The PDK used here is ASAP7 with modified .lib files: the timing, capacitance and power values were changed, while the .lef, .gds and wire RC files are unchanged. All results below are for the modified .lib, and differ from what the original PDK gives.

`src/rtl/tetris_key_pkg.sv`:
```
// rtl/tetris_key_pkg.sv - scan codes, held-vector layout, repeat-FSM encoding and slot decoder
package tetris_key_pkg;

    localparam logic [7:0] KEY_UP       = 8'h75;
    localparam logic [7:0] KEY_DOWN     = 8'h72;
    localparam logic [7:0] KEY_LEFT     = 8'h6B;
    localparam logic [7:0] KEY_RIGHT    = 8'h74;
    localparam logic [7:0] KEY_ROTATE   = 8'h12;
    localparam logic [7:0] KEY_L_ROTATE = 8'h1A;
    localparam logic [7:0] KEY_R_ROTATE = 8'h22;
    localparam logic [7:0] KEY_ENTER    = 8'h5A;
    localparam logic [7:0] KEY_RELEASE  = 8'hF0;

    // Bit positions in the 7-bit held/action vector
    localparam int H_LEFT    = 0;
    localparam int H_RIGHT   = 1;
    localparam int H_SOFT    = 2;
    localparam int H_HARD    = 3;
    localparam int H_ROT_CW  = 4;
    localparam int H_ROT_CCW = 5;
    localparam int H_START   = 6;

    typedef enum logic [1:0] {
        IDLE   = 2'd0,
        DELAY  = 2'd1,
        REPEAT = 2'd2
    } rpt_state_t;

    // Maps one synchronised slot {on, code} to the actions it holds.
    // Unknown codes and the release marker decode to nothing.
    function automatic logic [6:0] decode_slot(input logic [8:0] slot);
        logic [6:0] h;
        h = '0;
        if (slot[8]) begin
            h[H_LEFT]    = (slot[7:0] == KEY_LEFT);
            h[H_RIGHT]   = (slot[7:0] == KEY_RIGHT);
            h[H_SOFT]    = (slot[7:0] == KEY_DOWN);
            h[H_HARD]    = (slot[7:0] == KEY_UP);
            h[H_ROT_CW]  = (slot[7:0] == KEY_ROTATE) || (slot[7:0] == KEY_R_ROTATE);
            h[H_ROT_CCW] = (slot[7:0] == KEY_L_ROTATE);
            h[H_START]   = (slot[7:0] == KEY_ENTER);
        end
        return h;
    endfunction

endpackage

```
`src/rtl/key_repeat_timer.sv`:
```
// rtl/key_repeat_timer.sv - delayed auto-repeat (DAS/ARR) pulse generator for one held key
//
// Ports:
//   clk   - system clock
//   rst   - asynchronous active-low reset
//   held  - decoded key-held level
//   en    - when low the FSM is forced to IDLE and emits nothing
//   pulse - registered single-cycle action pulse
// Pulse offsets from the first pulse: 0, DAS, DAS+ARR, DAS+2*ARR, ...
module key_repeat_timer
    import tetris_key_pkg::*;
#(
    parameter int DAS_CYCLES = 20,
    parameter int ARR_CYCLES = 6
) (
    input  logic clk,
    input  logic rst,
    input  logic held,
    input  logic en,
    output logic pulse
);

    localparam int MAX_CYCLES = (DAS_CYCLES > ARR_CYCLES) ? DAS_CYCLES : ARR_CYCLES;
    localparam int CW         = $clog2(MAX_CYCLES + 1);
    localparam logic [CW-1:0] DAS_LOAD = CW'(DAS_CYCLES - 1);
    localparam logic [CW-1:0] ARR_LOAD = CW'(ARR_CYCLES - 1);

    rpt_state_t    state, state_n;
    logic [CW-1:0] cnt, cnt_n;
    logic          held_q;
    logic          pulse_n;

    // held_q tracks the key even while disabled, so a key held through a
    // disabled period must be released and pressed again to fire.
    always_ff @(posedge clk or negedge rst) begin
        if (!rst) begin
            state  <= IDLE;
            cnt    <= '0;
            held_q <= 1'b0;
            pulse  <= 1'b0;
        end else begin
            state  <= state_n;
            cnt    <= cnt_n;
            held_q <= held;
            pulse  <= pulse_n;
        end
    end

    always_comb begin
        state_n = state;
        cnt_n   = cnt;
        pulse_n = 1'b0;
        if (!en) begin
            state_n = IDLE;
            cnt_n   = '0;
        end else begin
            case (state)
                IDLE: begin
                    if (held && !held_q) begin
                        pulse_n = 1'b1;
                        cnt_n   = DAS_LOAD;
                        state_n = DELAY;
                    end
                end
                DELAY: begin
                    if (!held) begin
                        state_n = IDLE;
                    end else if (cnt == '0) begin
                        pulse_n = 1'b1;
                        cnt_n   = ARR_LOAD;
                        state_n = REPEAT;
                    end else begin
                        cnt_n = cnt - 1'b1;
                    end
                end
                REPEAT: begin
                    if (!held) begin
                        state_n = IDLE;
                    end else if (cnt == '0) begin
                        pulse_n = 1'b1;
                        cnt_n   = ARR_LOAD;
                    end else begin
                        cnt_n = cnt - 1'b1;
                    end
                end
                default: begin
                    state_n = IDLE;
                    cnt_n   = '0;
                end
            endcase
        end
    end

endmodule

```
`src/rtl/tetris_key_action.sv`:
```
// rtl/tetris_key_action.sv - PS/2 held-key report to Tetris game-action pulses
//
// Ports:
//   clk                  - system clock
//   rst                  - asynchronous active-low reset
//   key1_on, key1_code   - slot-1 held report (asynchronous to clk)
//   key2_on, key2_code   - slot-2 held report (asynchronous to clk)
//   act_left/right/soft_drop         - auto-repeating move pulses
//   act_hard_drop/rot_cw/rot_ccw/start - one-shot pulses
//   paused               - pause state
// Optional feature macro: TETRIS_PAUSE_TOGGLE_EN (act_start toggles paused,
// which suppresses all other actions). Undefined: paused is tied to 0.
// Pulse latency: 4 clk cycles after the first edge sampling a steady input.
module tetris_key_action
    import tetris_key_pkg::*;
#(
    parameter int DAS_CYCLES = 20,
    parameter int ARR_CYCLES = 6
) (
    input  logic       clk,
    input  logic       rst,
    input  logic       key1_on,
    input  logic [7:0] key1_code,
    input  logic       key2_on,
    input  logic [7:0] key2_code,
    output logic       act_left,
    output logic       act_right,
    output logic       act_soft_drop,
    output logic       act_hard_drop,
    output logic       act_rot_cw,
    output logic       act_rot_ccw,
    output logic       act_start,
    output logic       paused
);

    logic [8:0] k1_s1, k1_s2, k1_s3;
    logic [8:0] k2_s1, k2_s2, k2_s3;
    logic [6:0] dec1, dec2;
    logic [6:0] held;
    logic [3:0] os_held_q;
    logic [3:0] os_press;
    logic [3:0] os_pulse;
    logic [2:0] rpt_pulse;
    logic       paused_r;

    // Whole 9-bit slots go through three stages; a slot is only trusted when
    // s2 == s3, which filters out samples caught mid-transition with skewed bits.
    always_ff @(posedge clk or negedge rst) begin
        if (!rst) begin
            k1_s1 <= '0;
            k1_s2 <= '0;
            k1_s3 <= '0;
            k2_s1 <= '0;
            k2_s2 <= '0;
            k2_s3 <= '0;
            dec1  <= '0;
            dec2  <= '0;
        end else begin
            k1_s1 <= {key1_on, key1_code};
            k1_s2 <= k1_s1;
            k1_s3 <= k1_s2;
            k2_s1 <= {key2_on, key2_code};
            k2_s2 <= k2_s1;
            k2_s3 <= k2_s2;
            if (k1_s2 == k1_s3) dec1 <= decode_slot(k1_s3);
            if (k2_s2 == k2_s3) dec2 <= decode_slot(k2_s3);
        end
    end

    assign held = dec1 | dec2;

    // One-shot keys: bits 0..3 map to hard, rot_cw, rot_ccw, start.
    // Both rotate-cw codes share one held bit, so a second cw key adds no edge.
    assign os_press = held[H_START:H_HARD] & ~os_held_q;

    always_ff @(posedge clk or negedge rst) begin
        if (!rst) begin
            os_held_q <= '0;
            os_pulse  <= '0;
        end else begin
            os_held_q <= held[H_START:H_HARD];
            os_pulse  <= os_press;
        end
    end

`ifdef TETRIS_PAUSE_TOGGLE_EN
    // Toggles on the same edge that registers the start pulse.
    always_ff @(posedge clk or negedge rst) begin
        if (!rst) begin
            paused_r <= 1'b0;
        end else if (os_press[3]) begin
            paused_r <= ~paused_r;
        end
    end
`else
    assign paused_r = 1'b0;
`endif

    key_repeat_timer #(.DAS_CYCLES(DAS_CYCLES), .ARR_CYCLES(ARR_CYCLES)) u_left (
        .clk(clk), .rst(rst), .held(held[H_LEFT]), .en(~paused_r), .pulse(rpt_pulse[0])
    );

    key_repeat_timer #(.DAS_CYCLES(DAS_CYCLES), .ARR_CYCLES(ARR_CYCLES)) u_right (
        .clk(clk), .rst(rst), .held(held[H_RIGHT]), .en(~paused_r), .pulse(rpt_pulse[1])
    );

    key_repeat_timer #(.DAS_CYCLES(DAS_CYCLES), .ARR_CYCLES(ARR_CYCLES)) u_soft (
        .clk(clk), .rst(rst), .held(held[H_SOFT]), .en(~paused_r), .pulse(rpt_pulse[2])
    );

    // Masking by paused also hides a pulse registered on the pausing edge.
    assign act_left      = rpt_pulse[0] & ~paused_r;
    assign act_right     = rpt_pulse[1] & ~paused_r;
    assign act_soft_drop = rpt_pulse[2] & ~paused_r;
    assign act_hard_drop = os_pulse[0] & ~paused_r;
    assign act_rot_cw    = os_pulse[1] & ~paused_r;
    assign act_rot_ccw   = os_pulse[2] & ~paused_r;
    assign act_start     = os_pulse[3];
    assign paused        = paused_r;

endmodule

```
`config.mk`:
```
export PLATFORM = asap7
export DESIGN_NAME = tetris_key_action
export DESIGN_NICKNAME = d
export VERILOG_FILES = /design/src/rtl/tetris_key_pkg.sv /design/src/rtl/key_repeat_timer.sv /design/src/rtl/tetris_key_action.sv
export SDC_FILE = /design/constraint.sdc
export NUM_CORES = 1
export LEC_CHECK = 0
export ABC_AREA = 1
export BUFFER_PORTS_ARGS = -buffer_cell BUFx2_ASAP7_75t_R
export CORE_MARGIN = 1
export CORE_UTILIZATION = 45
export CORNER = TC
export DETAILED_ROUTE_END_ITERATION = 12
export GPL_ROUTABILITY_DRIVEN = 0
export HOLD_SLACK_MARGIN = 12.0
export PLACE_DENSITY = 0.61
export SLEW_MARGIN = 20
export SYNTH_ARGS = -nofsm -noshare
export SYNTH_HDL_FRONTEND = slang
export SYNTH_SLANG_ARGS = --single-unit
export TC_NLDM_LIB_FILES = /design/modified/asap7sc7p5t_AO_RVT_TT_nldm_211120.lib /design/modified/asap7sc7p5t_INVBUF_RVT_TT_nldm_220122.lib /design/modified/asap7sc7p5t_OA_RVT_TT_nldm_211120.lib /design/modified/asap7sc7p5t_SIMPLE_RVT_TT_nldm_211120.lib /design/modified/asap7sc7p5t_SEQ_RVT_TT_nldm_220123.lib
```
`constraint.sdc`:
```
# times in ps, capacitances in fF
create_clock -name clk -period 360 [get_ports clk]
set_clock_uncertainty 5 [all_clocks]
set_input_delay 72 -clock clk [delete_from_list [all_inputs] [get_ports clk]]
set_output_delay 72 -clock clk [all_outputs]
set_load 0.5 [all_outputs]
```
`asap7_excerpts/config.mk`:
```
# From asap7/config.mk (excerpt)
# A value set with ?= is a default, which the design's own settings replace.
export DONT_USE_CELLS          = *x1p*_ASAP7* *xp*_ASAP7*
export DONT_USE_CELLS          += SDF* ICG*
export MIN_ROUTING_LAYER       ?= M2
export MIN_CLK_ROUTING_LAYER   ?= M4
export MAX_ROUTING_LAYER       ?= M7
```
`asap7_excerpts/tech.lef`:
```
# From asap7/lef/asap7_tech_1x_201209.lef (excerpt)
LAYER M1
  TYPE ROUTING ;
  DIRECTION VERTICAL ;
  PITCH 0.036 ;
  WIDTH 0.018 ;
END M1
LAYER M2
  TYPE ROUTING ;
  DIRECTION HORIZONTAL ;
  WIDTH 0.018 ;
  PITCH 0.045 0.036 ;
END M2
LAYER M3
  TYPE ROUTING ;
  DIRECTION VERTICAL ;
  PITCH 0.036 ;
  WIDTH 0.018 ;
END M3
LAYER M4
  TYPE ROUTING ;
  DIRECTION HORIZONTAL ;
  PITCH 0.048 ;
  WIDTH 0.024 ;
END M4
LAYER M5
  TYPE ROUTING ;
  DIRECTION VERTICAL ;
  PITCH 0.048 ;
  WIDTH 0.024 ;
END M5
LAYER M6
  TYPE ROUTING ;
  DIRECTION HORIZONTAL ;
  PITCH 0.064 ;
  WIDTH 0.032 ;
END M6
LAYER M7
  TYPE ROUTING ;
  DIRECTION VERTICAL ;
  PITCH 0.064 ;
  WIDTH 0.032 ;
  TYPE ROUTING ;
  DIRECTION VERTICAL ;
END M7
# From asap7/lef/asap7sc7p5t_28_R_1x_220121a.lef (excerpt)
SITE asap7sc7p5t
  CLASS CORE ;
  SIZE 0.054 BY 0.270 ;
END asap7sc7p5t
```
`asap7_excerpts/setRC.tcl`:
```
# From asap7/setRC.tcl (excerpt)
# Resistance in kohm and capacitance in fF, per um of wire. Final timing uses extracted values instead.
set_layer_rc -layer M2 -resistance 4.62311E-02 -capacitance 1.84542E-01
set_layer_rc -layer M3 -resistance 3.63251E-02 -capacitance 1.53955E-01
set_layer_rc -layer M4 -resistance 2.03083E-02 -capacitance 1.89434E-01
set_layer_rc -layer M5 -resistance 1.93005E-02 -capacitance 1.71593E-01
set_layer_rc -layer M6 -resistance 1.18619E-02 -capacitance 1.76146E-01
set_layer_rc -layer M7 -resistance 1.25311E-02 -capacitance 1.47030E-01
set_wire_rc -signal -resistance 3.23151E-02 -capacitance 1.73323E-01
set_wire_rc -clock -resistance 5.13971E-02 -capacitance 1.44549E-01
```
`asap7_excerpts/modified/cells.lib`:
```
/* modified .lib (not the original values) */
/* Excerpt of the modified library that the flow read. It holds, for a selection of cell families,
   the type with the most total area after synthesis of the first run. It also covers part of the
   worst setup path after layout of the first run. Delay tables are given for some arcs of that
   path, cut to the rows and columns near its slews and loads. The other tables are samples, cut to
   their first index points. All files have the units and conditions of the first. Everything else
   is left out. */
/* /design/modified/asap7sc7p5t_AO_RVT_TT_nldm_211120.lib (modified) */
library (asap7sc7p5t_AO_RVT_TT_nldm_211120) {
  delay_model : table_lookup;
  capacitive_load_unit (1,ff);
  leakage_power_unit : "1pW";
  time_unit : "1ps";
  voltage_unit : "1V";
  nom_voltage : 0.7;
  lu_table_template (delay_template_7x7_x1) {
    variable_1 : input_net_transition;
    variable_2 : total_output_net_capacitance;
  }
  cell (AOI21x1_ASAP7_75t_R) {
    area : 0.11664;
    leakage_power () {
      value : 152.351;
    }
    pin (Y) {
      direction : output;
      function : "(!A1 * !B) + (!A2 * !B)";
      timing () {
        related_pin : "A1";
        timing_sense : negative_unate;
        timing_type : combinational;
        cell_rise (delay_template_7x7_x1) {
          index_1 ("5, 10, 20");
          index_2 ("0.36, 0.72");
          values ( \
            "6.00351, 7.12625", \
            "6.91989, 8.03197", \
            "8.28718, 9.62593" \
          );
        }
      }
    }
    pin (A1) {
      direction : input;
      capacitance : 0.81214;
    }
    pin (A2) {
      direction : input;
      capacitance : 0.703201;
    }
    pin (B) {
      direction : input;
      capacitance : 0.82809;
    }
  }
}
/* /design/modified/asap7sc7p5t_INVBUF_RVT_TT_nldm_220122.lib (modified) */
library (asap7sc7p5t_INVBUF_RVT_TT_nldm_211120) {
  lu_table_template (delay_template_7x7_x1) {
    variable_1 : input_net_transition;
    variable_2 : total_output_net_capacitance;
  }
  power_lut_template (power_template_7x7_x1) {
    variable_1 : input_transition_time;
    variable_2 : total_output_net_capacitance;
  }
  cell (BUFx2_ASAP7_75t_R) {
    area : 0.0729;
    leakage_power () {
      value : 91.4054;
    }
    pin (Y) {
      direction : output;
      function : "A";
      timing () {
        related_pin : "A";
        timing_sense : positive_unate;
        timing_type : combinational;
        cell_rise (delay_template_7x7_x1) {
          index_1 ("5, 10");
          index_2 ("1.44, 2.88, 5.76");
          values ( \
            "13.3685, 15.9859, 20.7024", \
            "14.7718, 17.3342, 22.1371" \
          );
        }
      }
    }
    pin (A) {
      direction : input;
      capacitance : 0.475508;
    }
  }
  cell (INVx1_ASAP7_75t_R) {
    area : 0.04374;
    leakage_power () {
      value : 48.0893;
    }
    pin (Y) {
      direction : output;
      function : "!A";
      timing () {
        related_pin : "A";
        timing_sense : negative_unate;
        timing_type : combinational;
        cell_rise (delay_template_7x7_x1) {
          index_1 ("5, 10, 20");
          index_2 ("0.72, 1.44");
          values ( \
            "5.24943, 7.47935", \
            "6.61151, 8.82808", \
            "8.81083, 11.6041" \
          );
        }
      }
      internal_power () {
        related_pin : "A";
        rise_power (power_template_7x7_x1) {
          index_1 ("5, 10, 20");
          index_2 ("0.72, 1.44");
          values ( \
            "0.128871, 0.132242", \
            "0.123211, 0.126392", \
            "0.121227, 0.123238" \
          );
        }
      }
    }
    pin (A) {
      direction : input;
      capacitance : 0.409152;
    }
  }
}
/* /design/modified/asap7sc7p5t_OA_RVT_TT_nldm_211120.lib (modified) */
library (asap7sc7p5t_OA_RVT_TT_nldm_211120) {
  lu_table_template (delay_template_7x7_x1) {
    variable_1 : input_net_transition;
    variable_2 : total_output_net_capacitance;
  }
  cell (OAI21x1_ASAP7_75t_R) {
    area : 0.11664;
    leakage_power () {
      value : 133.081;
    }
    pin (Y) {
      direction : output;
      function : "(!A1 * !A2) + (!B)";
      timing () {
        related_pin : "A1";
        timing_sense : negative_unate;
        timing_type : combinational;
        cell_rise (delay_template_7x7_x1) {
          index_1 ("5, 10");
          index_2 ("0.72, 1.44");
          values ( \
            "6.30228, 8.04065", \
            "7.22765, 8.98347" \
          );
        }
      }
    }
    pin (A1) {
      direction : input;
      capacitance : 0.8343;
    }
    pin (A2) {
      direction : input;
      capacitance : 0.714373;
    }
    pin (B) {
      direction : input;
      capacitance : 0.938018;
    }
  }
}
/* /design/modified/asap7sc7p5t_SIMPLE_RVT_TT_nldm_211120.lib (modified) */
library (asap7sc7p5t_SIMPLE_RVT_TT_nldm_211120) {
  lu_table_template (delay_template_7x7_x1) {
    variable_1 : input_net_transition;
    variable_2 : total_output_net_capacitance;
  }
  power_lut_template (power_template_7x7_x1) {
    variable_1 : input_transition_time;
    variable_2 : total_output_net_capacitance;
  }
  cell (AND2x2_ASAP7_75t_R) {
    area : 0.08748;
    leakage_power () {
      value : 200.713;
    }
    pin (Y) {
      direction : output;
      function : "(A * B)";
      timing () {
        related_pin : "A";
        timing_sense : positive_unate;
        timing_type : combinational;
        cell_rise (delay_template_7x7_x1) {
          index_1 ("5, 10, 20");
          index_2 ("1.44, 2.88");
          values ( \
            "16.2859, 19.289", \
            "17.3011, 20.2952", \
            "19.2359, 22.2248" \
          );
        }
      }
    }
    pin (A) {
      direction : input;
      capacitance : 0.333495;
    }
    pin (B) {
      direction : input;
      capacitance : 0.363162;
    }
  }
  cell (NAND2x1_ASAP7_75t_R) {
    area : 0.08748;
    leakage_power () {
      value : 60.2154;
    }
    pin (Y) {
      direction : output;
      function : "(!A) + (!B)";
      timing () {
        related_pin : "A";
        timing_sense : negative_unate;
        timing_type : combinational;
        cell_rise (delay_template_7x7_x1) {
          index_1 ("5, 10");
          index_2 ("0.72, 1.44");
          values ( \
            "10.1696, 13.0745", \
            "11.8506, 14.8509" \
          );
        }
      }
    }
    pin (A) {
      direction : input;
      capacitance : 0.871361;
    }
    pin (B) {
      direction : input;
      capacitance : 0.871491;
    }
  }
  cell (NOR2x1_ASAP7_75t_R) {
    area : 0.08748;
    leakage_power () {
      value : 62.3677;
    }
    pin (Y) {
      direction : output;
      function : "(!A * !B)";
      timing () {
        related_pin : "A";
        timing_sense : negative_unate;
        timing_type : combinational;
        cell_rise (delay_template_7x7_x1) {
          index_1 ("5, 10, 20");
          index_2 ("0.72, 1.44");
          values ( \
            "5.60268, 7.29635", \
            "6.51035, 8.2174", \
            "7.95149, 9.85099" \
          );
        }
      }
      internal_power () {
        related_pin : "B";
        rise_power (power_template_7x7_x1) {
          index_1 ("5, 10, 20");
          index_2 ("0.72, 1.44, 2.88");
          values ( \
            "0.323875, 0.330222, 0.334783", \
            "0.313607, 0.323374, 0.326083", \
            "0.306557, 0.311761, 0.317543" \
          );
        }
      }
    }
    pin (A) {
      direction : input;
      capacitance : 0.821115;
    }
    pin (B) {
      direction : input;
      capacitance : 0.834088;
    }
  }
  cell (OR3x1_ASAP7_75t_R) {
    area : 0.08748;
    leakage_power () {
      value : 130.398;
    }
    pin (Y) {
      direction : output;
      function : "(A) + (B) + (C)";
      timing () {
        related_pin : "A";
        timing_sense : positive_unate;
        timing_type : combinational;
        cell_rise (delay_template_7x7_x1) {
          index_1 ("5, 10, 20");
          index_2 ("0.72, 1.44");
          values ( \
            "10.9099, 13.4193", \
            "12.2839, 14.7886", \
            "14.6414, 17.1522" \
          );
        }
      }
    }
    pin (A) {
      direction : input;
      capacitance : 0.414056;
    }
    pin (B) {
      direction : input;
      capacitance : 0.387143;
    }
    pin (C) {
      direction : input;
      capacitance : 0.387344;
    }
  }
  cell (TIEHIx1_ASAP7_75t_R) {
    area : 0.04374;
    leakage_power () {
      value : 0.762845;
    }
    pin (H) {
      direction : output;
      function : "1";
    }
  }
  cell (XOR2x2_ASAP7_75t_R) {
    area : 0.16038;
    leakage_power () {
      value : 265.617;
    }
    pin (Y) {
      direction : output;
      function : "(A * !B) + (!A * B)";
      timing () {
        related_pin : "A";
        timing_sense : positive_unate;
        timing_type : combinational;
        when : "!B";
        cell_rise (delay_template_7x7_x1) {
          index_1 ("5, 10, 20");
          index_2 ("1.44, 2.88");
          values ( \
            "11.8706, 13.8838", \
            "12.4923, 14.5041", \
            "13.6449, 15.6473" \
          );
        }
      }
    }
    pin (A) {
      direction : input;
      capacitance : 0.709044;
    }
    pin (B) {
      direction : input;
      capacitance : 0.748464;
    }
  }
}
/* /design/modified/asap7sc7p5t_SEQ_RVT_TT_nldm_220123.lib (modified) */
library (asap7sc7p5t_SEQ_RVT_TT_nldm_220123) {
  lu_table_template (delay_template_7x7) {
    variable_1 : input_net_transition;
    variable_2 : total_output_net_capacitance;
  }
  power_lut_template (passive_power_template_7x1) {
    variable_1 : input_transition_time;
  }
  cell (DFFASRHQNx1_ASAP7_75t_R) {
    area : 0.37908;
    leakage_power () {
      value : 297.212;
    }
    pin (QN) {
      direction : output;
      function : "IQN";
      timing () {
        related_pin : "CLK";
        timing_sense : non_unate;
        timing_type : rising_edge;
        cell_fall (delay_template_7x7) {
          index_1 ("10, 20, 40, 80");
          index_2 ("0.72, 1.44, 2.88");
          values ( \
            "42.1417, 46.6892, 53.7774", \
            "44.7605, 49.3092, 56.3988", \
            "49.1737, 53.7279, 60.8196", \
            "55.5688, 60.1381, 67.2319" \
          );
        }
      }
    }
    pin (CLK) {
      direction : input;
      capacitance : 0.398093;
      internal_power () {
        when : "(!D * !RESETN * !SETN * !QN)";
        rise_power (passive_power_template_7x1) {
          index_1 ("5, 10, 20");
          values ( \
            "0.419212, 0.41465, 0.406988" \
          );
        }
      }
    }
    pin (D) {
      direction : input;
      capacitance : 0.483044;
    }
    pin (RESETN) {
      direction : input;
      capacitance : 0.636219;
    }
    pin (SETN) {
      direction : input;
      capacitance : 0.928327;
    }
    ff (IQN,IQNN) {
      clear : "!SETN";
      clocked_on : "CLK";
      next_state : "!D";
      preset : "!RESETN";
    }
  }
}
```
(results with the modified .lib)
Yosys cells after proc, flatten, opt, wreduce, memory -nomap -nowiden --
Cells that the tools add are included.
Storage, ports and cells: logic and storage cells 128, output and inout port bits 8, flip-flop bits (word level) 103
Operators by class: add/subtract/negate cells 3, bitwise gates (word level) 3, multiplexer cells 41, reductions and logical operators 23, equality and inequality tests 36
Operators by type and width (count):
- 8-bit by 7-bit == test with 1-bit output (second input constant) | 10
- 5-bit two-way mux | 9
- 8-bit by 5-bit == test with 1-bit output (second input constant) | 4
- 5-bit case mux with 2 select lines | 3
- 2-bit two-way mux | 12
- 9-bit == test | 2
- 2-bit case mux with 3 select lines | 3
- 8-bit by 6-bit == test with 1-bit output (second input constant) | 2
- 5-bit logical NOT | 3
- 5-bit by 1-bit subtractor with 5-bit output (second input constant) | 3
- 7-bit two-way mux | 2
- 2-bit by 1-bit != test with 1-bit output (second input constant) | 6
- 1-bit two-way mux | 9
- 3-bit by 2-bit != test with 1-bit output (second input constant) | 3
- 3-bit AND reduction | 3
- 7-bit bitwise OR | 1
- 2-bit by 1-bit == test with 1-bit output (second input constant) | 3
- 2-bit == test (second input constant) | 3
- 2-bit logical NOT | 3
- 2-bit != test (second input constant) | 3
- 1-bit case mux with 2 select lines | 3
- 2-bit AND reduction | 3
- 2-bit OR reduction | 3
- 4-bit bitwise AND | 1
- other kinds (4) | 9

Longest topological paths before layout --
Gate-level depths: netlist of the first run.
depth in word-level cells 4, gate-level depth with buffers 8

By module --
From an unflattened synthesis of the first run, not the netlist that was laid out.
Unflattened totals: cells, all modules 530, area total of the unflattened synthesis 81.852 µm²
By module, submodules not included:
- tetris_key_action | cells each 314, area an instance 51.453 µm², instances 1
- key_repeat_timer | cells each 72, area an instance 10.133 µm², instances 3

Worst setup path after synthesis of the first run --
OpenSTA, ideal clock, no wires.
path kind reg-to-reg, start register k2_s3[8], end register dec2[0], data required time 340.7 ps, path buffers 0, stages on the path, launching flop included 7, setup time 14.3 ps, slack 211.4 ps, data arrival time 129.4 ps, path through DFFASRHQNx1 XOR2x1 NOR2x2 NAND2x2 INVx6 AOI21x1 NOR2x2
On the way: word-level cells in the longest chain between the ends 1, elaborated cells between the ends (all ways) 2, those cells by class eq/ne (1); mux (1)
RTL lines:
- start, declared | RTL line tetris_key_action.sv:37 | logic [8:0] k2_s1, k2_s2, k2_s3;
- start signal, assigned | RTL line tetris_key_action.sv:64 | k2_s3 <= k2_s2;
- 9-bit == test or 7-bit two-way mux (tied branches) | RTL line tetris_key_action.sv:66, tetris_key_pkg.sv:34
- end signal, assigned | RTL line tetris_key_action.sv:66 | if (k2_s2 == k2_s3) dec2 <= decode_slot(k2_s3);
- end, declared | RTL line tetris_key_action.sv:38 | logic [6:0] dec1, dec2;
Several ways; a longest one is shown, not always the timed one. A chain may end at the register's enable or synchronous reset.

Final worst setup path of the first run --
start register os_pulse[0], end output port act_hard_drop
RTL lines:
- start, declared | RTL line tetris_key_action.sv:42 | logic [3:0] os_pulse;
- start signal, assigned | RTL line tetris_key_action.sv:82 | os_pulse <= os_press;
- end, declared | RTL line tetris_key_action.sv:29 | output logic act_hard_drop,
No word-level cell between the ends.

The excerpt's cells in the synthesized netlist of the first run --
Instances and area:
- DFFASRHQNx1 | count 103, total area 39.045 µm²
- NOR2x1 | count 64, total area 5.599 µm²
- INVx1 | count 125, total area 5.468 µm²
- AOI21x1 | count 27, total area 3.149 µm²
- XOR2x2 | count 15, total area 2.406 µm²
- NAND2x1 | count 27, total area 2.362 µm²
- OAI21x1 | count 20, total area 2.333 µm²
- AND2x2 | count 10, total area 0.875 µm²
- BUFx2 | count 5, total area 0.364 µm²
- OR3x1 | count 2, total area 0.175 µm²
- TIEHIx1 | count 1, total area 0.044 µm²
- types not in the excerpt (16) | count 96, total area 13.414 µm²
- all cells | count 495, total area 75.233 µm²

Slew, load and delay along the final worst setup path of the first run --
With extracted wires. A load is pins plus wire; the timer also models wire resistance, so a delay can differ from the table's value at that load.
Start of the path: path kind reg-to-output, launch clock arrival 49.2 ps
Arc by arc:
- DFFASRHQNx1 | pins CLK->QN, edge in and out rise->fall, wire delay to the input 0.0 ps, slew at the input 21.5 ps, fanout 1, output load 0.47 fF, arc delay 43.5 ps
- INVx1 | pins A->Y, edge in and out fall->rise, wire delay to the input 0.0 ps, slew at the input 14.5 ps, fanout 1, output load 0.53 fF, arc delay 6.9 ps
- BUFx2 | pins A->Y, edge in and out rise->rise, wire delay to the input 0.0 ps, slew at the input 7.1 ps, fanout 1, output load 0.60 fF, arc delay 12.4 ps
At the end point: data arrival time 112.3 ps, data required time 283.0 ps, slack 170.7 ps

(results with the modified .lib)
==> results of run 1 <==
report_power, final:
part / total (mW) / switching, mW / internal [mW] / leakage [nW]
combinational: 0.270 / 0.137 / 0.133 / 27.3
sequential: 0.544 / 0.0338 / 0.510 / 17.8
clock: 0.178 / 0.102 / 0.0757 / 1.50
how the worst max path moves through the flow:
stage	end	slack (ps)	cells past startpoint
detailed placement	dec2[1]	190	2
global placement	dec2[1]	191	2
floorplan	dec2[0]	211	6
global route	act_right	164	2
CTS	act_right	168	2
finish	act_hard_drop	171	2
kinds of logic after synthesis:
logic type             after synthesis  share of synthesized area (%)
AO/OA/AOI/OAI                       63                          9.632
other                                2                         0.1163
XOR/XNOR                            27                          5.833
flip-flops                         103                          51.90
AND/OR/NAND/NOR                    164                          24.05
buffers and inverters              136                          8.469
area by class of cell:
type	instances	area [µm²]	area share [%]
timing repair buffer	34	2.566	2.966
clock buffer	9	0.9185	1.062
multi-input combinational	254	29.73	34.36
clock inverter	7	1.108	1.281
tap	94	2.741	3.168
sequential	103	39.05	45.13
tie	104	4.549	5.258
inverter	130	5.861	6.775
per-stage QoR:
step                      std cells  power (mW)  util, %
after floorplan                 597      0.7947        -
after global placement          713      0.8215    51.54
after detailed placement        713      0.8263    51.54
after CTS                       729      0.9974    52.78
after global routing            735       1.026    53.05
final                           735      0.9914    53.05
metal layers:
metal	wire, µm	vias to the layer above	track usage (%)
M6	0	0	0
M7	0	-	0
M1	-	1630	-
M2	355	2243	11.40
M4	47	21	1.632
M5	23	0	2.009
M3	482	93	11.27
state kept, by name, summed over array words and instances (netlist names), 7 cells and up:
name / count
dec1: 7
k2_s3: 9
k1_s2: 9
k1_s1: 9
dec2: 7
k1_s3: 9
k2_s2: 9
k2_s1: 9
cells in the final DEF, fill, tap and decap left out, drive strengths merged, types with 3 or more instances in the layout:
master | synthesis | layout
OA21 | 3 | 3
AO21 | 8 | 8
NOR2 | 81 | 81
NAND2 | 33 | 33
XNOR2 | 8 | 8
TIEHI | 1 | 103
DFFASRHQN | 103 | 103
AOI21 | 27 | 27
AND2 | 10 | 10
BUF | 6 | 43
INV | 130 | 135
AND3 | 5 | 5
NOR3 | 33 | 33
OAI21 | 20 | 20
XOR2 | 19 | 19
worst max-delay path: stages, from the launching register on:
cell	delay (ps)
DFFASRHQNx1	44
INVx1	7
BUFx2	12
==> impl_metrics.yaml, run 1 <==
status:
  outcome: "completed"
die:
  die_w_um: 14.93
  start_util_pct: 46.13
  io_pins: 28
  core_area_um2: 163.1
  num_rows: 47
  die_h_um: 14.93
  dieArea_um2: 222.9
final_layout:
  finalInstanceArea_um2: 86.52
  n_antenna_cell: 0
  final_net_count: 656
  layout-drive-gt1-share_pct: 17.78
  nFillCells: 862
  area_delta_synth_final_pct: 15.00
clock_network:
  htreeDepth: 3
  tritoncts: "done"
  numCtsBuffers: 9
  cts_root_buf: "BUFx4"
  cts.clk_slew.worst_paths_ps: 22
  cts_resized: 0
  insertion_delay_ps: 49
  clock_sinks: 103
  cts_buffer_depth: 2
  cts_hold_buf: 0
  cts_setup_buffers: 0
route:
  drtAntennaViolNets: 0
  vias_per_cell: 5.424
  routedWlPerCell_um: 1.235
  postRouteWirelength_um: 908
  vias: 3987
  dr.pass1.iters: 3
  dr.first_iter.drc_count: 108
  drcViolationCount: 0
logic_synthesis:
  yosysSeqAreaShare_pct: 51.90
  ys_top_cells_by_count: "INVx1, DFFASRHQNx1, NOR2x1"
  async_flop_share_pct: 100.0
  synth.top_cell.area_share_pct: 51.90
  synth_ff_type: "DFFASRHQNx1"
  yosys.cell_types.count: 27
  avgSynthCellArea_um2: 0.1520
  ys_ff_latch: 103
  synth_area_leaders: "DFFASRHQNx1, NOR2x1, INVx1"
  synth_top_area_cell: "DFFASRHQNx1"
  synth_warnings: 1
  yosys.cell_count.top_type: "INVx1"
  synthCells: 495
  synth_area_um2: 75.23
timing:
  grt_setup_unrepaired: "no"
  setup_slack_ps: 170.7
  fin_setup_tns_ps: 0
  finalHoldViolations: 0
  finalCritPeriodShare_pct: 52.57
  finalCriticalPeriod_ps: 189.3
  slew_viol_final: 0
  setup_viol: 0
  relSlewSlack_pct: 68.69
  fmax_mhz: 5284
  tightestPinTransition_ps: 100.2
  holdWs_ps: 16.05
power:
  vdd_drop_max_mv: 2.825
  p_per_area_nw_per_um2: 11460
  power_leakage_nw: 46.65
critical_path:
  worstReg2RegStart: "k2_s3[8]"
  cp.arrival_ps: 112
  critPathCaptureType: "output pin"
  startpoint: "os_pulse[0]"
  cp.required_ps: 283
  path_class: "reg2out"
  cp_max_fo: 1
  regToRegSetupSlack_ps: 197
  r2r_cells: 6
  cp-start-kind: "flip-flop"
  r2r-end: "dec2[6]"
place:
  place_area_um2: 84.05
  place_ws_ps: 190.3
  hpwl_um: 719
  io_buffer_count: 26
hold_path:
  hp-start: "key2_code[1]"
  min_to: "k2_s1[1]"
  min_path_cells: 1
  hold_class: "in2reg"
global_route:
  grt_use_total_pct: 5.389
  grt_pass1_wl_um: 1599
  grt_pass1_vias: 3833
  grt_overflow_total: 0
  grt_max_degree: 46
flow_run:
  max-cap-violations: 0
Note: power is estimated with default switching activity, not from simulation.
==> run 2: changes to the inputs <==
--- a/config.mk
+++ b/config.mk
@@ -13,7 +13,7 @@
 export DETAILED_ROUTE_END_ITERATION = 12
 export GPL_ROUTABILITY_DRIVEN = 0
 export HOLD_SLACK_MARGIN = 12.0
-export PLACE_DENSITY = 0.61
+export PLACE_DENSITY = 0.63
 export SLEW_MARGIN = 20
 export SYNTH_ARGS = -nofsm -noshare
 export SYNTH_HDL_FRONTEND = slang
==> constraint.sdc (replaced) <==
# times in ps, capacitances in fF
create_clock -name clk -period 168 [get_ports clk]
set_clock_uncertainty 5 [all_clocks]
set_input_delay 33.6 -clock clk [delete_from_list [all_inputs] [get_ports clk]]
set_output_delay 33.6 -clock clk [all_outputs]
set_load 0.5 [all_outputs]
(results with the modified .lib)
==> run 2 against run 1 <==
- non-clock buffer count grew 80
- highest routed layer unchanged
- global-route usage increased by 0.44 points
- critical path depth grew 3
- flip-flop and latch count unchanged
- design area is 8.0% higher
- clock power grew 130%
- sequential power up 110%
- power rose by 120%
- combinational power up 130%
- worst hold slack improved by 6.1 ps
- critical path type is now reg2reg
- critical endpoint is now dec1[2]
- first-iteration DRC count shrank 14%
==> impl_metrics.yaml, run 2 (same netlist as run 1, synthesis figures left out) <==
place:
  dp_cells: 724
  hpwl_um: 707.4
  io_buffer_count: 26
die:
  io_pins: 28
  die_h_um: 14.93
  start_util_pct: 46.13
  num_rows: 47
  die_w_um: 14.93
  dieArea_um2: 222.9
  core_area_um2: 163.1
timing:
  setup_viol: 0
  slew_viol_final: 0
  relSlewSlack_pct: 62.05
  fmax_mhz: 6469
  tightestPinTransition_ps: 121.4
  grt_setup_unrepaired: "no"
  holdWs_ps: 22.10
  finalHoldViolations: 0
  fin_setup_tns_ps: 0
  finalCriticalPeriod_ps: 154.6
  finalCritPeriodShare_pct: 92.02
clock_network:
  cts_resized: 0
  cts_setup_buffers: 0
  tritoncts: "done"
  cts_root_buf: "BUFx4"
  htreeDepth: 3
  clock_sinks: 103
  cts_buffer_depth: 2
  cts.clk_slew.worst_paths_ps: 24
  insertion_delay_ps: 51
  numCtsBuffers: 9
  cts_hold_buf: 66
final_layout:
  layout-drive-gt1-share_pct: 26.91
  final_cell_mix: "INVx1, DFFASRHQNx1, TIEHIx1"
  final_net_count: 736
  layout_commonest_cell: "INVx1"
  area_delta_synth_final_pct: 24.21
  n_antenna_cell: 0
  stdcell_count: 815
  nFillCells: 845
power:
  p_per_area_nw_per_um2: 23530
  p_comb_share_pct: 28.4
  switching_power_mw: 0.6115
  power_leakage_nw: 50.95
  power_mw: 2.198
  clock_power_share_pct: 18.8
  seqPwrFrac_pct: 52.8
  vdd_drop_max_mv: 7.443
  netSwitchingFraction_pct: 27.82
  p_int_mw: 1.587
critical_path:
  critical-path-slowest-cell: "DFFASRHQNx1"
  cp_max_fo: 7
  cp.required_ps: 200
  critPathCaptureType: "flip-flop"
  cp-start-kind: "flip-flop"
  path_class: "reg2reg"
  crit_top_cell: "NOR3x1"
  cp.arrival_ps: 187
  crit_path_end: "dec1[2]"
  worstReg2RegStart: "k1_s3[6]"
  r2r-end: "dec1[2]"
  path_cells: "XOR2x2 > NOR3x1 > NAND2x2 > NOR3x1 > NOR2x2"
  startpoint: "k1_s3[6]"
  regToRegSetupSlack_ps: 13
  worst_path_largest_cell_delay_ps: 61
  r2r_cells: 5
route:
  postRouteWirelength_um: 970
  dr.pass1.iters: 2
  vias: 4202
  drcViolationCount: 0
  dr.first_iter.drc_count: 93
  wl_m4_um: 47
  highest_layer: "M5"
  vias_per_cell: 5.156
  routedWlPerCell_um: 1.190
  dr_wl_m3_um: 520
  drtAntennaViolNets: 0
  m2_length_um: 383
global_route:
  grt_overflow_total: 0
  grt_use_total_pct: 5.829
  grt_max_degree: 53
  grt_pass1_wl_um: 1744
  grt_pass1_vias: 4184
hold_path:
  hold_class: "in2async"
flow_run:
  max-cap-violations: 0
status:
  outcome: "completed"
[run 2: cell types whose count changed in the layout (fill, tap and decap cells not counted)]
cell          change
CKINVDCx8         +2
CKINVDCx10        +1
BUFx3            +11
CKINVDCx5p33      +1
BUFx2            +69
INVx3             -1
INVx5             -3
[run 2: area by class of cell]
cell class | instances | area (µm²) | area share (%)
tie | 104 | 4.549 | 4.868
tap | 94 | 2.741 | 2.933
clock buffer | 9 | 0.9185 | 0.9830
multi-input combinational | 254 | 29.73 | 31.81
clock inverter | 7 | 2.041 | 2.184
sequential | 103 | 39.05 | 41.78
timing repair buffer | 114 | 8.558 | 9.159
inverter | 130 | 5.861 | 6.272
[run 2: power by group through the flow]
| stage | logic (mW) | clock network, mW | registers (mW) |
|---|---|---|---|
| 6_report | 0.623 | 0.414 | 1.16 |
| 5_1_grt | 0.662 | 0.447 | 1.17 |
| 4_1_cts | 0.622 | 0.427 | 1.16 |
| 3_5_place_dp | 0.588 | 0 | 1.19 |
| 3_3_place_gp | 0.583 | 0 | 1.19 |
| 2_1_floorplan | 0.521 | 0 | 1.18 |
[run 2: layer usage]
layer  up-vias  track usage, %
M1        1790               -
M2        2317           11.92
M3          77           12.57
M4          18           2.422
M5           0           1.443
M6           0               0
M7           -               0
[run 2: critical path: cells and delay by family (launching register included)]
family / cells / cell delay [ps]
XOR/XNOR: 1 / 21
AND/OR/NAND/NOR: 4 / 53
flip-flops: 1 / 61
[run 2: stage by stage]
stage | util [%] | area (µm²) | setup WS [ps]
5_1_grt | 57.29 | 93.44 | 7.326
2_1_floorplan | - | 79.69 | 19.35
3_5_place_dp | 52.13 | 85.02 | 17.47
4_1_cts | 56.89 | 92.79 | 12.03
6_report | 57.29 | 93.44 | 13.41
3_3_place_gp | 52.13 | 85.02 | 19.51
[run 2: worst min path at each step]
stage | endpoint | depth (start not counted) | slack [ps] | from
global route | k2_s1[2] | 5 | 23 | key2_code[2]
detailed placement | k2_s2[5] | 1 | 29 | k2_s1[5]
finish | u_right.held_q | 5 | 22 | rst
global placement | k2_s2[0] | 1 | 29 | k2_s1[0]
CTS | k1_s1[5] | 4 | 12 | key1_code[5]
floorplan | dec1[0] | 0 | 12 | rst
==> run 3: changes to the inputs <==
--- a/config.mk
+++ b/config.mk
@@ -8,12 +8,12 @@
 export ABC_AREA = 1
 export BUFFER_PORTS_ARGS = -buffer_cell BUFx2_ASAP7_75t_R
 export CORE_MARGIN = 1
-export CORE_UTILIZATION = 45
+export CORE_UTILIZATION = 55
 export CORNER = TC
 export DETAILED_ROUTE_END_ITERATION = 12
 export GPL_ROUTABILITY_DRIVEN = 0
 export HOLD_SLACK_MARGIN = 12.0
-export PLACE_DENSITY = 0.63
+export PLACE_DENSITY = 0.75
 export SLEW_MARGIN = 20
 export SYNTH_ARGS = -nofsm -noshare
 export SYNTH_HDL_FRONTEND = slang
(results with the modified .lib)
==> run 3 against run 2 <==
- wire length decreased by 4.1%
- final cell count fell by 3.3%
- clock-buffer cell count is the same
- core utilization rose by 9.8 points
- non-clock buffer count fell by 19
- global-route usage rose by 0.77 points
- combinational power decreased by 1%
- worst setup slack worse by 0.45 ps
- first-iteration DRC count down 53%
==> impl_metrics.yaml, run 3 (same netlist as run 1, synthesis figures left out) <==
route:
  routedWlPerCell_um: 1.180
  dr.first_iter.drc_count: 44
  postRouteWirelength_um: 930
  dr.pass1.iters: 2
  drtAntennaViolNets: 0
  drcViolationCount: 0
  vias: 4168
  vias_per_cell: 5.289
status:
  outcome: "completed"
final_layout:
  n_antenna_cell: 0
  final_net_count: 717
  nFillCells: 705
  final_cell_mix: "INVx1, DFFASRHQNx1, TIEHIx1"
  layout-drive-gt1-share_pct: 24.93
  area_delta_synth_final_pct: 20.81
  layout_commonest_cell: "INVx1"
timing:
  fmax_mhz: 6450
  grt_setup_unrepaired: "no"
  tightestPinTransition_ps: 113.8
  relSlewSlack_pct: 64.43
  setup_viol: 0
  finalHoldViolations: 0
  finalCriticalPeriod_ps: 155.0
  fin_setup_tns_ps: 0
  slew_viol_final: 0
  finalCritPeriodShare_pct: 92.28
power:
  power_leakage_nw: 49.78
  power_mw: 2.156
  p_per_area_nw_per_um2: 23720
  vdd_drop_max_mv: 9.043
place:
  io_buffer_count: 26
  hpwl_um: 721.1
die:
  num_rows: 43
  io_pins: 28
  core_area_um2: 135.4
  die_w_um: 13.70
  die_h_um: 13.70
  start_util_pct: 55.56
  dieArea_um2: 187.6
hold_path:
  hold_class: "in2reg"
clock_network:
  clock_sinks: 103
  cts_root_buf: "BUFx4"
  numCtsBuffers: 9
  htreeDepth: 3
  tritoncts: "done"
  cts.clk_slew.worst_paths_ps: 22
  cts_buffer_depth: 2
  insertion_delay_ps: 50
critical_path:
  path_cells: "XOR2x1 > NOR2x1 > NAND2x2 > INVx6 > AOI21x1 > NOR2x2"
  critical-path-slowest-cell: "DFFASRHQNx1"
  regToRegSetupSlack_ps: 13
  cp.arrival_ps: 185
  cp.required_ps: 198
  cp-start-kind: "flip-flop"
  crit_buf_inv: 1
  cp_max_fo: 8
  critPathCaptureType: "flip-flop"
  path_class: "reg2reg"
  worst_path_largest_cell_delay_ps: 59
  cp_top_family: "flip-flops"
global_route:
  grt_use_total_pct: 6.598
  grt_max_degree: 60
  grt_pass1_vias: 4153
  grt_pass1_wl_um: 1671
  grt_overflow_total: 0
flow_run:
  max-cap-violations: 0
-- run 3: worst paths after layout --
path / startpoint / endpoint / cells after the start
worst max-delay path: k2_s3[3] / dec2[2] / 6
worst min-delay path: key1_on / k1_s1[8] / 4
worst max register to register: k2_s3[3] / dec2[2] / 6
worst min register to register: k2_s1[1] / k2_s2[1] / 1
max in group asynchronous: rst / k1_s1[7] / 5
min in group asynchronous: rst / u_left.cnt[2] / 5
-- run 3: final cells by class --
| class | instances | area, µm² | area share, % |
|---|---|---|---|
| Sequential cell | 103 | 39.05 | 42.96 |
| Tap cell | 86 | 2.508 | 2.759 |
| Multi-Input combinational cell | 254 | 29.73 | 32.71 |
| Inverter | 130 | 5.861 | 6.449 |
| Tie cell | 104 | 4.549 | 5.005 |
| Clock buffer | 9 | 0.9185 | 1.011 |
| Timing Repair Buffer | 95 | 7.203 | 7.924 |
| Clock inverter | 7 | 1.079 | 1.187 |
-- run 3: worst register-to-register path, stage delays in order, from the launching register on --
cell,delay (ps)
DFFASRHQNx1,59
XOR2x1,17
NOR2x1,9
NAND2x2,21
INVx6,14
AOI21x1,11
NOR2x2,6
-- run 3: repair_timing --
action | in CTS | in global routing
resized for setup | 0 | 0
hold buffers | 57 | 1
hold endpoints to repair | 121 | 3
setup buffers | 0 | 0
-- run 3: report_power, final --
group          switching [mW]  internal, mW  leakage (nW)
Combinational           0.302         0.314          30.4
Clock                   0.216         0.162          1.52
Sequential             0.0697          1.09          17.8
-- run 3: through the flow --
step / instances / area (µm²) / hold WS, ps / worst slack (ps) / utilization, %
3_5_place_dp: 714 / 84.67 / 29.27 / 16.86 / 62.52
3_3_place_gp: 714 / 84.67 / 29.09 / 19.69 / 62.52
4_1_cts: 787 / 90.82 / 12.28 / 12.40 / 67.07
6_report: 788 / 90.89 / 15.87 / 12.96 / 67.12
5_1_grt: 788 / 90.89 / 12.88 / 7.085 / 67.12
2_1_floorplan: 597 / 79.69 / 12.09 / 19.35 / -
-- run 3: metal layers --
layer	part of all wire [%]	vias up	wire length (µm)	GRT usage [%]
M1	-	1753	-	-
M2	35	2285	330	12.84
M3	57	112	526	15.01
M4	5.1	18	47	1.811
M5	2.7	0	25	2.433
M6	0	0	0	0
M7	0	-	0	0
